### src/rtl/cp0_pkg.sv
// Shared CP0 definitions: op encodings, EPC register address and the
// in-flight write slot layout used by the hazard tracker.
package cp0_pkg;

  localparam logic [2:0] CP0OP_MFC0 = 3'b001;
  localparam logic [2:0] CP0OP_MTC0 = 3'b010;
  localparam logic [2:0] CP0OP_ERET = 3'b100;

  localparam int CP0_EPC_CS  = 14;
  localparam int CP0_EPC_SEL = 0;

  localparam int CP0_CS_W   = 5;
  localparam int CP0_SEL_W  = 3;
  localparam int CP0_DATA_W = 32;

  // Slot layout at the architectural widths; the tracker mirrors it at its own widths.
  typedef struct packed {
    logic                  valid;
    logic [CP0_CS_W-1:0]   cs;
    logic [CP0_SEL_W-1:0]  sel;
    logic [CP0_DATA_W-1:0] data;
  } cp0_slot_t;

  function automatic logic cp0_is_read(input logic [2:0] op);
    return (op == CP0OP_MFC0) || (op == CP0OP_ERET);
  endfunction

endpackage

### src/rtl/cp0_prio_match.sv
// Youngest-first priority encoder: the lowest-indexed set match bit wins.
module cp0_prio_match #(
  parameter  int DEPTH = 3,
  localparam int IDX_W = $clog2(DEPTH) + 1
) (
  input  logic [DEPTH-1:0] match,
  output logic             hit,
  output logic [IDX_W-1:0] idx
);

  always_comb begin
    hit = 1'b0;
    idx = '0;
    for (int i = DEPTH - 1; i >= 0; i--) begin
      if (match[i]) begin
        hit = 1'b1;
        idx = IDX_W'(i);
      end
    end
  end

endmodule

### src/rtl/cp0_fwd_tracker.sv
// CP0 hazard tracker: shift-register scoreboard of in-flight mtc0 writes,
// forwarding to mfc0/eret in ID, stalling on unready data, and committing at the tail.
module cp0_fwd_tracker
  import cp0_pkg::*;
#(
  parameter int DEPTH       = 3,
  parameter int READY_STAGE = 0,
  parameter int DATA_W      = 32,
  parameter int CS_W        = 5,
  parameter int SEL_W       = 3
) (
  input  logic                   clk,
  input  logic                   rst,
  input  logic                   advance,
  input  logic                   flush,
  input  logic                   id_valid,
  input  logic [2:0]             id_cp0op,
  input  logic [CS_W-1:0]        id_cs,
  input  logic [SEL_W-1:0]       id_sel,
  input  logic [DATA_W-1:0]      id_wdata,
  output logic                   fwd_hit,
  output logic [$clog2(DEPTH):0] fwd_slot,
  output logic [DATA_W-1:0]      fwd_data,
  output logic                   stall,
  output logic                   cp0_we,
  output logic [CS_W-1:0]        cp0_cs,
  output logic [SEL_W-1:0]       cp0_sel,
  output logic [DATA_W-1:0]      cp0_wdata
);

  localparam int SLOT_W = $clog2(DEPTH) + 1;
  // Slots below READY_STAGE hold data that is not yet usable by ID.
  localparam logic [DEPTH-1:0] EARLY_MASK = DEPTH'((64'd1 << READY_STAGE) - 64'd1);

  typedef struct packed {
    logic              valid;
    logic [CS_W-1:0]   cs;
    logic [SEL_W-1:0]  sel;
    logic [DATA_W-1:0] data;
  } slot_t;

  slot_t              slot_w   [DEPTH];
  slot_t              shift_in [DEPTH];
  slot_t              ins_slot;
  logic               rd_en;
  logic [CS_W-1:0]    key_cs;
  logic [SEL_W-1:0]   key_sel;
  logic [DEPTH-1:0]   match;
  logic               win_hit;
  logic [SLOT_W-1:0]  win_idx;

  always_comb begin
    rd_en   = id_valid && cp0_is_read(id_cp0op);
    key_cs  = id_cs;
    key_sel = id_sel;
    if (id_cp0op == CP0OP_ERET) begin
      key_cs  = CS_W'(CP0_EPC_CS);
      key_sel = SEL_W'(CP0_EPC_SEL);
    end
  end

  cp0_prio_match #(.DEPTH(DEPTH)) u_prio (
    .match (match),
    .hit   (win_hit),
    .idx   (win_idx)
  );

  // The youngest match sits below READY_STAGE exactly when any early slot matches.
  always_comb begin
    stall    = |(match & EARLY_MASK);
    fwd_hit  = win_hit && !stall;
    fwd_slot = fwd_hit ? win_idx + SLOT_W'(1) : '0;
    fwd_data = '0;
    for (int i = 0; i < DEPTH; i++) begin
      if (fwd_hit && (win_idx == SLOT_W'(i))) fwd_data = slot_w[i].data;
    end
  end

  always_comb begin
    ins_slot.valid = id_valid && (id_cp0op == CP0OP_MTC0) && !stall;
    ins_slot.cs    = id_cs;
    ins_slot.sel   = id_sel;
    ins_slot.data  = id_wdata;
  end

  genvar g;
  for (g = 0; g < DEPTH; g++) begin : g_slot
    localparam bit LAST = (g == DEPTH - 1);
    slot_t slot_q;
    slot_t slot_d;

    if (g == 0) begin : g_src
      assign shift_in[g] = ins_slot;
    end else begin : g_src
      assign shift_in[g] = slot_w[g-1];
    end

    assign slot_w[g] = slot_q;
    assign match[g]  = rd_en && slot_q.valid && (slot_q.cs == key_cs) && (slot_q.sel == key_sel);

    // The tail slot is past the commit point, so a held flush leaves it alone.
    always_comb begin
      slot_d = slot_q;
      if (advance) begin
        slot_d = shift_in[g];
        if (flush) slot_d.valid = 1'b0;
      end else if (flush && !LAST) begin
        slot_d.valid = 1'b0;
      end
    end

    always_ff @(posedge clk) begin
      if (rst) slot_q.valid <= 1'b0;
      else     slot_q.valid <= slot_d.valid;
      slot_q.cs   <= slot_d.cs;
      slot_q.sel  <= slot_d.sel;
      slot_q.data <= slot_d.data;
    end
  end

  always_comb begin
    cp0_we    = advance && slot_w[DEPTH-1].valid;
    cp0_cs    = slot_w[DEPTH-1].valid ? slot_w[DEPTH-1].cs   : '0;
    cp0_sel   = slot_w[DEPTH-1].valid ? slot_w[DEPTH-1].sel  : '0;
    cp0_wdata = slot_w[DEPTH-1].valid ? slot_w[DEPTH-1].data : '0;
  end

endmodule

### config.mk
export PLATFORM = ihp-sg13g2
export DESIGN_NAME = cp0_fwd_tracker
export DESIGN_NICKNAME = d
export VERILOG_FILES = /design/src/rtl/cp0_pkg.sv /design/src/rtl/cp0_prio_match.sv /design/src/rtl/cp0_fwd_tracker.sv
export SDC_FILE = /design/constraint.sdc
export NUM_CORES = 1
export LEC_CHECK = 0
export BUFFER_PORTS_ARGS = -buffer_cell sg13g2_buf_2
export CORE_UTILIZATION = 55
export DETAILED_ROUTE_END_ITERATION = 8
export GPL_ROUTABILITY_DRIVEN = 0
export PLACE_DENSITY = 0.84
export SLEW_MARGIN = 20
export SYNTH_ARGS = -nofsm -noshare
export SYNTH_HDL_FRONTEND = slang
export SYNTH_SLANG_ARGS = --single-unit
export TNS_END_PERCENT = 20
### constraint.sdc
create_clock -name clk -period 2.37 [get_ports clk]
set_clock_uncertainty 0.2 [all_clocks]
set_input_delay 0.1185 -clock clk [delete_from_list [all_inputs] [get_ports clk]]
set_output_delay 0.1185 -clock clk [all_outputs]
set_load 0.1 [all_outputs]
==> flow_summary.yaml <==
global_route:
  antenna_found_initial: 0
  grt_overflow: 0
  gr-usage-all-layers_pct: 11.5
  grt_pass1_wl_um: 44600
  grt_max_degree: 17
  grt_pass1_vias: 6261
synthesis:
  synth_top_cell_by_area: "dfrbpq_1"
  synthCells: 676
  ys_seq_elements: 123
  ys_types: 35
  syn_area_per_cell_um2: 18.0
  synth_top_area_share_pct: 49.4
  synth_area_um2: 12200
  synth_flop_cell: "dfrbpq_1"
  yosys_warnings: 1
  netlist_top_cells_area: "dfrbpq_1, mux2_1, nand4_1, o21ai_1, a22oi_1"
  ys_seq_area_share_pct: 49.4
critical_path:
  critical_path_class: "in2out"
  cp-end-kind: "output pin"
  r2r_cells: 5
  rrSetupSlack_ns: 0.93
  critPathLaunchType: "input port"
  arrival_ns: 1.99
  r2r-start: "g_slot[2].slot_q[40]"
  required_ns: 2.05
  worst_r2r_endpoint: "g_slot[2].slot_q[40]"
  critPathMaxFanout: 8
detailed_routing:
  drt-wirelength-per-cell_um: 27.5
  drt_iter0_drc: 472
  via_per_inst: 5.93
  first_pass_iters: 5
  drc_errors: 0
  vias: 6368
  ant_nets: 0
  wl_um: 29500
floorplanning:
  start_util_pct: 55.7
  rows: 39
  die_y_um: 184
  pin_count: 126
  dieArea_um2: 33800
  coreArea_um2: 21900
  die_x_um: 184
  taps: 0
flow_run:
  cap_violations: 0
min_path:
  hp-class: "in2reg"
  min_path_cells: 3
  hp-start: "flush"
  hold-path-endpoint: "g_slot[0].slot_q[40]"
timing:
  drv_slew: 0
  fin_crit_sh_pct: 97.6
  maxSlewHeadroom_pct: 87.9
  fmax_mhz: 432
  holdWs_ns: 0.0579
  tightest_slew_ns: 0.305
  period_minus_slack_ns: 2.31
  grt_setup_unrepaired: "true"
  hold_viol_final: 0
  drv_fanout: 1
  tns_ns: 0
  final-setup-viol-count: 0
outcome:
  status: "finished, violations left"
  violations: "max-fanout violations"
finish:
  instances_no_fill: 1073
  top_regs: "g_slot.slot_q (123)"
  final_cell_mix: "tiehi, dfrbpq_1, buf_2, mux2_1, nand4_1"
  nets: 1118
  fill_cells: 742
  syn2layout_area_growth_pct: 47.9
  layout_commonest_cell: "tiehi"
  drive_gt1_share_pct: 21.7
  design_area_um2: 18000
  num_antenna_cells: 0
  final_util_pct: 82.5
  largest-register: "g_slot.slot_q"
  largest_reg_flops: 123
place:
  placed_area_um2: 15000
  dp_hpwl_um: 18900
  numPortBuffers: 123
  post-place-cells: 937
power_and_ir_drop:
  power_density_nw_per_um2: 371
  peakVddDrop_mv: 6.30
  p_leak_uw: 0.449
clock_tree:
  clkLatencyLatePin_ns: 0.36
  cts_root_buf: "buf_8"
  cts_made_buffers: 49
  clock-sinks: 123
  h-tree-depth: 5
  cts_buffer_depth: 3
  cts_tree: "built"
  clkTransAtPathRegs_ns: 0.02
[synth_stat cells, drive strengths merged (9+ instances only)]
cell type	count
a21oi	9
a22oi	38
and2	44
buf	67
dfrbpq	123
inv	50
mux2	79
nand2	47
nand2b	10
nand4	69
nor2	12
nor2b	34
o21ai	54
[area by class of cell]
cell class                 instances  area [µm²]  share of cell area (%)
timing repair buffer             287        4330                    24.0
clock inverter                     5        27.2                   0.151
sequential                       123        6030                    33.5
clock buffer                      49        1500                    8.34
inverter                          50         276                    1.53
multi-input combinational        434        4950                    27.5
tie                              125         907                    5.03
[through the flow]
| stage | power [µW] | worst slack [ns] |
|---|---|---|
| floorplan | 3590 | 0.414 |
| global placement | 3690 | 0.228 |
| detailed placement | 3710 | 0.183 |
| CTS | 6600 | 0.00971 |
| global route | 6860 | -0.0755 |
| finish | 6680 | 0.0573 |
[timing repair]
| action | CTS | global route |
|---|---|---|
| endpoints found under the setup margin | 32 | 33 |
| endpoints found under the hold margin | 50 | 0 |
| resized for setup | 8 | 64 |
| setup buffers | 8 | 16 |
| gates cloned | 0 | 0 |
| hold buffers | 58 | 0 |
| pin swaps | 5 | 29 |
[layer usage]
layer   global-route usage [%]  vias up  routed length (µm)  share of wire, %
Metal5                       0        -                  64              0.22
Metal2                    31.3     2957               16400                56
Metal3                    15.8      284               11400                39
Metal4                   0.573        9                1660               5.6
Metal1                       -     3118                   -                 -
[power by group]
| part | switching (µW) | internal [µW] |
|---|---|---|
| registers | 158 | 3120 |
| logic | 275 | 300 |
| clock network | 825 | 2000 |
[cell families after synthesis]
kind of cell / after synthesis / share of synthesized area (%)
flip-flops: 123 / 49.4
XOR/XNOR: 9 / 1.07
buffers and inverters: 117 / 10.3
AO/OA/AOI/OAI: 105 / 8.58
AND/OR/NAND/NOR: 241 / 18.7
multiplexers: 79 / 11.8
other: 2 / 0.119
[worst max-delay path, cell delays in order]
cell,delay (ns)
dlygate4sd3_1,0.35
buf_2,0.12
and2_1,0.11
a221oi_1,0.08
o21ai_1,0.19
buf_2,0.13
buf_4,0.09
buf_4,0.11
buf_1,0.11
nand4_1,0.12
nor2b_1,0.11
a22oi_1,0.20
buf_16,0.15
[worst max path at each step]
stage | slack, ns | startpoint | cells past startpoint | endpoint
after floorplan | 0.41 | id_sel[2] | 9 | fwd_data[10]
after CTS | 0.01 | id_cs[1] | 12 | fwd_data[16]
final | 0.06 | id_cs[2] | 13 | fwd_data[23]
after detailed placement | 0.18 | id_cp0op[1] | 11 | fwd_data[6]
after global routing | -0.08 | g_slot[1].slot_q[33] | 11 | fwd_data[24]
after global placement | 0.23 | id_cp0op[0] | 12 | fwd_data[31]
(Power assumes the default switching activity.)
